==> config.mk <==
export PLATFORM = ihp-sg13g2
export DESIGN_NAME = led_pattern_ctrl
export DESIGN_NICKNAME = d
export VERILOG_FILES = /design/src/rtl/led_pattern_ctrl.sv
export SDC_FILE = /design/constraint.sdc
export NUM_CORES = 1
export LEC_CHECK = 0
export BUFFER_PORTS_ARGS = -buffer_cell sg13g2_buf_2
export CORE_MARGIN = 30
export CORE_UTILIZATION = 32
export CTS_BUF_LIST = sg13g2_buf_8 sg13g2_buf_16
export CTS_CLUSTER_DIAMETER = 120
export DETAILED_ROUTE_END_ITERATION = 16
export MAX_ROUTING_LAYER = Metal4
export PLACE_DENSITY = 0.55
export SLEW_MARGIN = 20
export SYNTH_ARGS = -nofsm -noshare
export SYNTH_HDL_FRONTEND = slang
export SYNTH_SLANG_ARGS = --single-unit
==> constraint.sdc <==
create_clock -name clk -period 1.6 [get_ports clk]
set_clock_uncertainty 0.2 [all_clocks]
set_input_delay 0.16 -clock clk [delete_from_list [all_inputs] [get_ports clk]]
set_output_delay 0.16 -clock clk [all_outputs]
set_load 0.01 [all_outputs]
==> src/rtl/led_pattern_ctrl.sv <==
// rtl/led_pattern_ctrl.sv - four-LED pattern sequencer with prescaled step tick and mode/pause buttons
//
// Ports:
//   clk        : board clock, all state on the rising edge
//   rst_n      : asynchronous active-low reset
//   btn_mode   : raw mode button (async, active-high), advances mode on each press
//   btn_pause  : raw pause button (async, active-high), toggles paused on each press
//   led        : pattern register, straight from a flop
//   mode       : 0 ROT_L, 1 ROT_R, 2 BOUNCE, 3 BLINK
//   paused     : high while stepping is suspended
//   step_pulse : one-cycle strobe in the cycle led shows a freshly stepped value

module led_pattern_ctrl #(
  parameter int unsigned DIV = 100_000_000
) (
  input  logic       clk,
  input  logic       rst_n,
  input  logic       btn_mode,
  input  logic       btn_pause,
  output logic [3:0] led,
  output logic [1:0] mode,
  output logic       paused,
  output logic       step_pulse
);

  localparam int unsigned CW = (DIV > 2) ? $clog2(DIV) : 1;
  localparam logic [CW-1:0] LAST = CW'(DIV - 1);

  localparam logic [1:0] M_ROT_L  = 2'd0;
  localparam logic [1:0] M_ROT_R  = 2'd1;
  localparam logic [1:0] M_BOUNCE = 2'd2;
  localparam logic [1:0] M_BLINK  = 2'd3;

  logic [CW-1:0] cnt;
  logic          mode_s1, mode_s2, mode_d;
  logic          pause_s1, pause_s2, pause_d;
  logic          dir_right;   // bounce direction, 0 = walking toward led[3]
  logic          mode_edge, pause_edge, tick;
  logic [1:0]    next_mode;

  // Rising-edge detect on the synchronized button; a held button fires once.
  assign mode_edge  = mode_s2 & ~mode_d;
  assign pause_edge = pause_s2 & ~pause_d;
  assign tick       = ~paused & (cnt == LAST);
  assign next_mode  = mode + 2'd1;

  function automatic logic [3:0] reload_value(input logic [1:0] m);
    return (m == M_BLINK) ? 4'b1111 : 4'b0001;
  endfunction

  always_ff @(posedge clk or negedge rst_n) begin
    if (!rst_n) begin
      mode_s1    <= 1'b0;
      mode_s2    <= 1'b0;
      mode_d     <= 1'b0;
      pause_s1   <= 1'b0;
      pause_s2   <= 1'b0;
      pause_d    <= 1'b0;
      cnt        <= '0;
      led        <= 4'b0001;
      mode       <= M_ROT_L;
      paused     <= 1'b0;
      step_pulse <= 1'b0;
      dir_right  <= 1'b0;
    end else begin
      mode_s1  <= btn_mode;
      mode_s2  <= mode_s1;
      mode_d   <= mode_s2;
      pause_s1 <= btn_pause;
      pause_s2 <= pause_s1;
      pause_d  <= pause_s2;

      // Pause toggles independently; a tick in the same cycle still steps
      // because tick was qualified by the old paused value.
      if (pause_edge) begin
        paused <= ~paused;
      end

      if (mode_edge) begin
        // Mode change restarts the period and overrides a coincident tick.
        mode       <= next_mode;
        led        <= reload_value(next_mode);
        dir_right  <= 1'b0;
        cnt        <= '0;
        step_pulse <= 1'b0;
      end else if (tick) begin
        cnt        <= '0;
        step_pulse <= 1'b1;
        case (mode)
          M_ROT_L: led <= {led[2:0], led[3]};
          M_ROT_R: led <= {led[0], led[3:1]};
          M_BOUNCE: begin
            // Direction flips on the step that lands on an end position.
            if (!dir_right) begin
              led <= {led[2:0], 1'b0};
              if (led[2]) dir_right <= 1'b1;
            end else begin
              led <= {1'b0, led[3:1]};
              if (led[1]) dir_right <= 1'b0;
            end
          end
          default: led <= ~led;
        endcase
      end else begin
        step_pulse <= 1'b0;
        if (!paused) begin
          cnt <= cnt + 1'b1;
        end
      end
    end
  end

endmodule

== After elaboration in Yosys (flattened, before gate mapping) ==
Index checks and enable logic that the tools add are counted.

* Word-level logic and storage cells: 46
* Output and inout bits: 8
* Bits in registers: 42
* Input bits: 4

* Bitwise gates (word level): 7
* Add/sub/neg operators: 2
* Eq/ne operators: 5
* Multiplexer cells: 16
* Reductions and logical operators: 4

{| class="wikitable"
|+ Operators with widths
! cell !! number
|-
| two-way mux 27 bit || 3
|-
| adder 27 x 1 -> 27 bit, second input constant || 1
|-
| == test 27 bit, second input constant || 1
|-
| two-way mux 4 bit || 4
|-
| one-hot mux 4 bit (3 select lines) || 1
|-
| two-way mux 1 bit || 8
|-
| == test 2 bit, second input constant || 2
|-
| NOT 4 bit || 1
|-
| nonzero test 2 bit || 2
|-
| bitwise AND 1 bit || 3
|-
| != test 3 x 1 -> 1 bit, second input constant || 1
|-
| NOT 1 bit || 3
|-
| adder 2 x 1 -> 2 bit, second input constant || 1
|-
| == test 2 x 1 -> 1 bit, second input constant || 1
|-
| zero test 2 bit || 1
|-
| AND reduction 2 bit || 1
|}

== Longest topological paths before layout ==
Gate-level depths: netlist of run 1.

* Depth in word-level cells: 5
* Mapped depth: 6
* Depth with buffers taken out: 5

== Worst setup path before layout of run 1 ==
No wires, ideal clock.

* Path kind: register to register
* Start point: reg cnt[4]
* End point: reg led[3]
* Data arrival time: 1.123 ns
* Data required time: 1.278 ns
* Library setup time: 0.122 ns
* Path buffers: 1
* Clock period less this slack: 1.445 ns
* Slack: 0.155 ns
* Cell stages (with the launch flop): 7
* Cell sequence: dfrbpq_1 -> nand4_1 -> nor2_2 -> nand4_1 -> buf_4 -> nand2_2 -> mux2_1

* Word-level cells in the longest chain between the ends: 3

{| class="wikitable"
|+ RTL lines
! item !! line !! text
|-
| from (decl) || 34 || <nowiki>logic [CW-1:0] cnt;</nowiki>
|-
| from (signal assigned) || 107 || <nowiki>cnt <= cnt + 1'b1;</nowiki>
|-
| == test 27 bit || 44 || <nowiki>assign tick = ~paused & (cnt == LAST);</nowiki>
|-
| bitwise AND 1 bit || 44 ||
|-
| nonzero test 2 bit (no line) || n/a ||
|-
| to (signal assigned) || 82 || <nowiki>led <= reload_value(next_mode);</nowiki>
|-
| to (signal assigned) || 90 || <nowiki>M_ROT_L: led <= {led[2:0], led[3]};</nowiki>
|-
| to (signal assigned) || 91 || <nowiki>M_ROT_R: led <= {led[0], led[3:1]};</nowiki>
|-
| to (decl) || 20 || <nowiki>output logic [3:0] led,</nowiki>
|}

No other way between the ends.
A chain may end at the register's enable or synchronous reset.

== Final worst setup path of run 1 ==
* Start point: reg cnt[4]
* End point: reg cnt[20]

* Word-level cells in the longest chain between the ends: 4
* Elaborated cells between the ends (all ways): 7
* Classes of those cells: add/sub (1); eq/ne (2); mux (3); bitwise (1)

{| class="wikitable"
|+ RTL lines
! item !! line !! text
|-
| adder 27 x 1 -> 27 bit / == test 27 bit (equally long branches) || 107, 44 ||
|-
| two-way mux 27 bit / bitwise AND 1 bit (equally long branches) || 106, 44 ||
|-
| two-way mux 27 bit || 86 || <nowiki>end else if (tick) begin</nowiki>
|-
| two-way mux 27 bit || 79 || <nowiki>if (mode_edge) begin</nowiki>
|}

Parallel ways exist; a longest one is shown, timed or not. The select of a mux whose other input is x is not followed.

==> reports/qor.txt, run 1 <==
RSZ-0062 raised after global routing: no
H-tree depth: 3
Initial Util: 0.3273
Power per cell area: 615.4 nW/um^2
TritonCTS Sinks: 42
Synth Flop Type: dfrbpq_1
Max clock buf depth: 2
Nature of the critical path startpoint: flop
Syn avg cell area: 17.92 um^2
Critical path endpoint category: flop
Tap Cells: 0
Die area: 29,490 um^2
Commonest cells in the netlist: dfrbpq_1, nor2_1, nand2_1
Min-Delay Path Class: flop to flop
Synth Register Bits: 42
Critical path's top delay family: simple AND/OR/NAND/NOR gates
Global-route wire length before repair: 10.13 mm
Clock latency on the worst-skew pair: 0.17 ns
Worst EP required: 1.45 ns
Setup TNS: 0 ns
Final core utilization: 0.3673
Vias per cell: 6.019
CTS root buf: buf_8
# port buffers: 11
Die W: 171.7 um
Final std cell area, no fill: 4483 um^2
Pleak: 0.5012 uW
# diodes: 0
Routed Antenna Nets: 0
Clock transition at the registers of the reported paths: 0.03 ns
Drt total wl: 6.263 mm
Synth top area share: 0.5150
Syn_nets: 227
Reg2reg path depth: 6
DP Area: 4155 um^2
I/O pin count: 12
Pins over their fanout limit: 0
DR iter-0 viols: 62
Syn Std Cell Area: 3995 um^2
# nets final: 267
Peak Freq: 669.8 MHz
Max-slew headroom: 0.8951
Top cells by area, synth: dfrbpq_1, nor2_1, xnor2_1
CTS Buf Count: 9
Number of distinct library cells after synthesis: 31
Final setup viols: 0
All-layer global routing usage: 0.04249
Average wire per standard cell: 23.46 um
Slowest stage cell, crit path: or3_1
Height of the die: 171.7 um
Final hold vios: 0
Maximum number of pins on one net before global-route repair: 9
FP Rows: 29
Share of layout cells above drive strength 1: 0.1498
Core box area: 12,210 um^2
Area Overhead vs Synth: 12.22%
Max VDD drop: 0.01647 V
TritonCTS clock tree: done
Number of global-route vias before repair: 1,750
DRC viols: 0
Hpwl dp: 4.691 mm
Initial antenna violation count: 0
Tcrit/Tclk final: 0.9331
WP data arrival: 1.34 ns
Pins Over Slew Limit: 0
Max-cap violation count: 0
Slew @ Worst Pin: 0.2631 ns
FILL cells: 785
RePlAce Congestion: 0.5719
Count leader, synth: dfrbpq_1
Yosys warnings: 1
CP peak stage delay: 0.31 ns
Hold Path Stages: 0
Register area share after synthesis: 0.5150
1st-pass router iterations: 4
Post-layout minimum cycle time: 1.493 ns
Status: completed
Total gr overflow: 0
Syn Inst Count: 223
Buffers & Inverters on Critical Path: 1
Fin cells: 267
DP Cell Count: 246
Worst-path cell chain: nand4_1 > buf_1 > or3_1 > nor4_2 > a21oi_1 > nor3_2
Cell depth of the worst setup path: 6
Kind of critical path: flop to flop
Biggest area consumer among synthesized cells: dfrbpq_1
Crit path max fanout: 8
Vias post-DR: 1,607
state kept, by name, summed over array words and instances (netlist names):
name	count
pause_s2	1
led	4
mode_s1	1
dir_right	1
pause_s1	1
mode_s2	1
paused	1
mode	2
step_pulse	1
mode_d	1
cnt	27
pause_d	1
per-layer routing:
metal   vias to the layer above  routed length (um)  GRT usage
Metal3                       16                3083    0.05681
Metal2                      709                3117    0.06661
Metal5                        -                   0          -
Metal1                      882                   -          -
Metal4                        0                  63          0
stage by stage:
step	hold slack [ns]	setup WS, ns	power (uW)
2_1_floorplan	-0.01642	0.1546	1937
3_3_place_gp	-0.01554	0.1271	2085
3_5_place_dp	-0.01578	0.1111	2083
4_1_cts	0.009084	0.1018	2784
5_1_grt	0.01599	0.0004072	2884
6_report	0.006202	0.1070	2759
final timing paths:
check | startpoint | end | slack [ns]
worst min register to register | pause_s2 | pause_d | 0.006
max in group asynchronous | rst_n | mode_s1 | 0.79
min in group asynchronous | rst_n | cnt[6] | 0.03
worst min-delay path | pause_s2 | pause_d | 0.006
worst max register to register | cnt[4] | cnt[20] | 0.11
worst max-delay path | cnt[4] | cnt[20] | 0.11
cell families after synthesis:
| logic type | count (synthesis) | synth area share |
|---|---|---|
| AND/OR/NAND/NOR | 116 | 0.2875 |
| flip-flops | 42 | 0.5150 |
| XOR/XNOR | 26 | 0.09446 |
| AO/OA/AOI/OAI | 18 | 0.04314 |
| buffers and inverters | 17 | 0.03678 |
| multiplexers | 4 | 0.02316 |
report_power, final:
| part | internal [uW] | total (uW) | switching, uW |
|---|---|---|---|
| registers | 1570 | 1660 | 95.3 |
| clock network | 424 | 690 | 266 |
| logic | 206 | 407 | 201 |
| total | 2200 | 2760 | 562 |
repair_timing:
action,in CTS,in global routing
endpoints found under the setup margin,0,10
gates resized for setup,0,1
endpoints found under the hold margin,4,0
hold buffers,4,0
setup buffers,0,2
cell type report:
class                           count  area [um^2]  share of cell area
Sequential cell                    42         2058              0.4589
Multi-Input combinational cell    164         1794              0.4002
Timing Repair Buffer               38        342.9             0.07649
Clock buffer                        9        212.3             0.04735
Inverter                            8        43.55            0.009713
Clock inverter                      6        32.66            0.007285
layout by cell type (no fill, tap or decap):
| cell type | instances |
|---|---|
| nor3_2 | 1 |
| or4_1 | 2 |
| nor2_2 | 2 |
| and4_1 | 1 |
| nand3_1 | 8 |
| xor2_1 | 10 |
| dlygate4sd3_1 | 4 |
| nand3b_1 | 5 |
| nor4_2 | 8 |
| inv_1 | 14 |
| nand2_1 | 17 |
| buf_8 | 9 |
| or2_1 | 4 |
| nor4_1 | 3 |
| mux4_1 | 1 |
| a21oi_1 | 6 |
| o21ai_1 | 10 |
| buf_2 | 17 |
| a221oi_1 | 1 |
| nor3_1 | 3 |
| and2_1 | 3 |
| nand2b_1 | 7 |
| a21o_1 | 1 |
| mux2_1 | 3 |
| buf_1 | 17 |
| nand4_1 | 10 |
| dfrbpq_1 | 42 |
| nand2_2 | 3 |
| xnor2_1 | 16 |
| nor2_1 | 31 |
| nor2b_1 | 5 |
| or3_1 | 3 |
(Power assumes the default switching activity.)
==> run 2: changes to the inputs <==
--- a/config.mk
+++ b/config.mk
@@ -13,6 +13,7 @@
 export DETAILED_ROUTE_END_ITERATION = 16
 export MAX_ROUTING_LAYER = Metal4
 export PLACE_DENSITY = 0.55
+export SETUP_SLACK_MARGIN = 0.5
 export SLEW_MARGIN = 20
 export SYNTH_ARGS = -nofsm -noshare
 export SYNTH_HDL_FRONTEND = slang
==> run 2 against run 1 <==
  * Hold slack got worse by 0.0026 ns
  * Cell count increased by 20%
  * Count of clock-buffer cells in the layout unchanged
  * Final area increased by 13%
  * Die area unchanged
  * First-iteration DRC count increased by 19%
  * Power increased by 3.6%
  * Via count increased by 14%
  * Non-clock buffer count increased by 53
  * Combinational power increased by 20%
  * Register-to-register slack improved by 0.07 ns
  * Critical path type unchanged
  * Critical endpoint is now cnt[12]
  * Largest power group unchanged
==> reports/qor.txt, run 2 (same netlist as run 1, synthesis figures left out) <==
Status: completed
Post-layout minimum cycle time: 1.420 ns
Max-cap violation count: 0
Power per cell area: 565.5 nW/um^2
Clock transition at the registers of the reported paths: 0.03 ns
FILL cells: 770
CTS root buf: buf_8
Slowest stage cell, crit path: nor4_2
CTS Buf Count: 9
Maximum number of pins on one net before global-route repair: 9
Nature of the critical path startpoint: flop
Number of global-route vias before repair: 1,859
Area Overhead vs Synth: 26.48%
WP data arrival: 1.27 ns
1st-pass router iterations: 4
Final setup viols: 0
Routing usage on Metal3: 0.05717
DR iter-0 viols: 74
Leading registers by flop count: cnt (27), led (4), mode (2)
Die area: 29,490 um^2
Total gr overflow: 0
RePlAce Congestion: 0.5769
Share of layout cells above drive strength 1: 0.2656
DP Cell Count: 248
Worst-path cell chain: nand4_1 > buf_4 > buf_1 > nor4_2 > nand4_1 > xor2_1 > nor2_1
Kind of critical path: flop to flop
FP Rows: 29
Die W: 171.7 um
Metal4 usage: 0
Peak Freq: 704.1 MHz
Metal2 usage in global routing: 0.07660
GR peak layer: Metal2
Pleak: 0.4689 uW
Height of the die: 171.7 um
Initial antenna violation count: 0
Reg2reg path depth: 7
Reg-to-reg setup timing slack: 0.18 ns
# diodes: 0
Top reg by flops: cnt
Power Total: 2858 uW
Max VDD drop: 0.005533 V
Tcrit/Tclk final: 0.8877
I/O pin count: 12
Worst EP required: 1.45 ns
Tap Cells: 0
Hold Path Stages: 0
Core box area: 12,210 um^2
Vias per cell: 5.728
All-layer global routing usage: 0.04568
DRC viols: 0
Final hold vios: 0
H-tree depth: 3
Max-slew headroom: 0.9099
Commonest non-fill, non-tap cell in the layout: buf_1
Global-route wire length before repair: 10.96 mm
Slew @ Worst Pin: 0.2260 ns
Most frequent cells in the layout: buf_1, nor2_1, dfrbpq_2, dfrbpq_1, buf_2
Setup TNS: 0 ns
Pins Over Slew Limit: 0
Critical path endpoint category: flop
Cell mode on critical path: nand4_1
Initial Util: 0.3273
RSZ-0062 raised after global routing: yes
TritonCTS clock tree: done
Fin cells: 320
TritonCTS Sinks: 42
Average wire per standard cell: 21.61 um
Pins over their fanout limit: 0
Vias post-DR: 1,833
CP peak stage delay: 0.23 ns
Number of flip-flops in the largest register: 27
Hpwl dp: 4.529 mm
Max clock buf depth: 2
Routed Antenna Nets: 0
Min-Delay Path Class: flop to flop
# nets final: 320
Clock latency on the worst-skew pair: 0.18 ns
# port buffers: 11
Drt total wl: 6.915 mm
Crit path max fanout: 4
-- run 2: cell count changes in the layout (fill, tap and decap cells not counted), sizes merged --
| cell | before | now |
|---|---|---|
| buf | 43 | 96 |
-- run 2: area by class of cell --
type	count	area (um^2)	share of cell area
Sequential cell	42	2097	0.4151
Multi-Input combinational cell	164	1869	0.3698
Timing Repair Buffer	91	796.5	0.1576
Clock buffer	9	212.3	0.04201
Inverter	8	45.36	0.008977
Clock inverter	6	32.66	0.006463
-- run 2: final timing paths --
path	from	endpoint
min in group asynchronous	rst_n	cnt[5]
worst max-delay path	cnt[5]	cnt[12]
max in group asynchronous	rst_n	led[1]
worst max register to register	cnt[5]	cnt[12]
worst min register to register	pause_s1	pause_s2
worst min-delay path	pause_s1	pause_s2
-- run 2: worst max-delay path, delay by kind of cell (launching register included) --
| family | cells | cell delay (ns) |
|---|---|---|
| buffers and inverters | 2 | 0.18 |
| DFF | 1 | 0.18 |
| xor gates and xnor gates | 1 | 0.13 |
| and+or+nand+nor | 4 | 0.60 |
-- run 2: power by group --
group          internal [uW]  switching [uW]
sequential              1580            84.4
clock                    424             284
combinational            265             223
total                   2270             591
-- run 2: through the flow --
stage	utilization	instance area [um^2]	setup slack (ns)	hold WS, ns
floorplan	-	4013	0.1685	-0.01642
global placement	0.3416	4169	0.1009	-0.01587
detailed placement	0.3416	4169	0.08585	-0.01409
CTS	0.3988	4868	0.2518	0.007954
global route	0.4139	5053	0.06275	0.01559
finish	0.4139	5053	0.1797	0.003618
-- run 2: metal layers --
layer   share of wire  wire length [um]
Metal2           0.51              3549
Metal3           0.46              3201
Metal4          0.024               164
Metal5              0                 0
-- run 2: repair_timing --
action / 4_1_cts / 5_1_grt
pin swaps: 28 / 16
hold endpoints to repair: 5 / 0
setup buffers: 38 / 15
gates resized for setup: 34 / 13
hold buffers: 4 / 0
endpoints found under the setup margin: 32 / 34
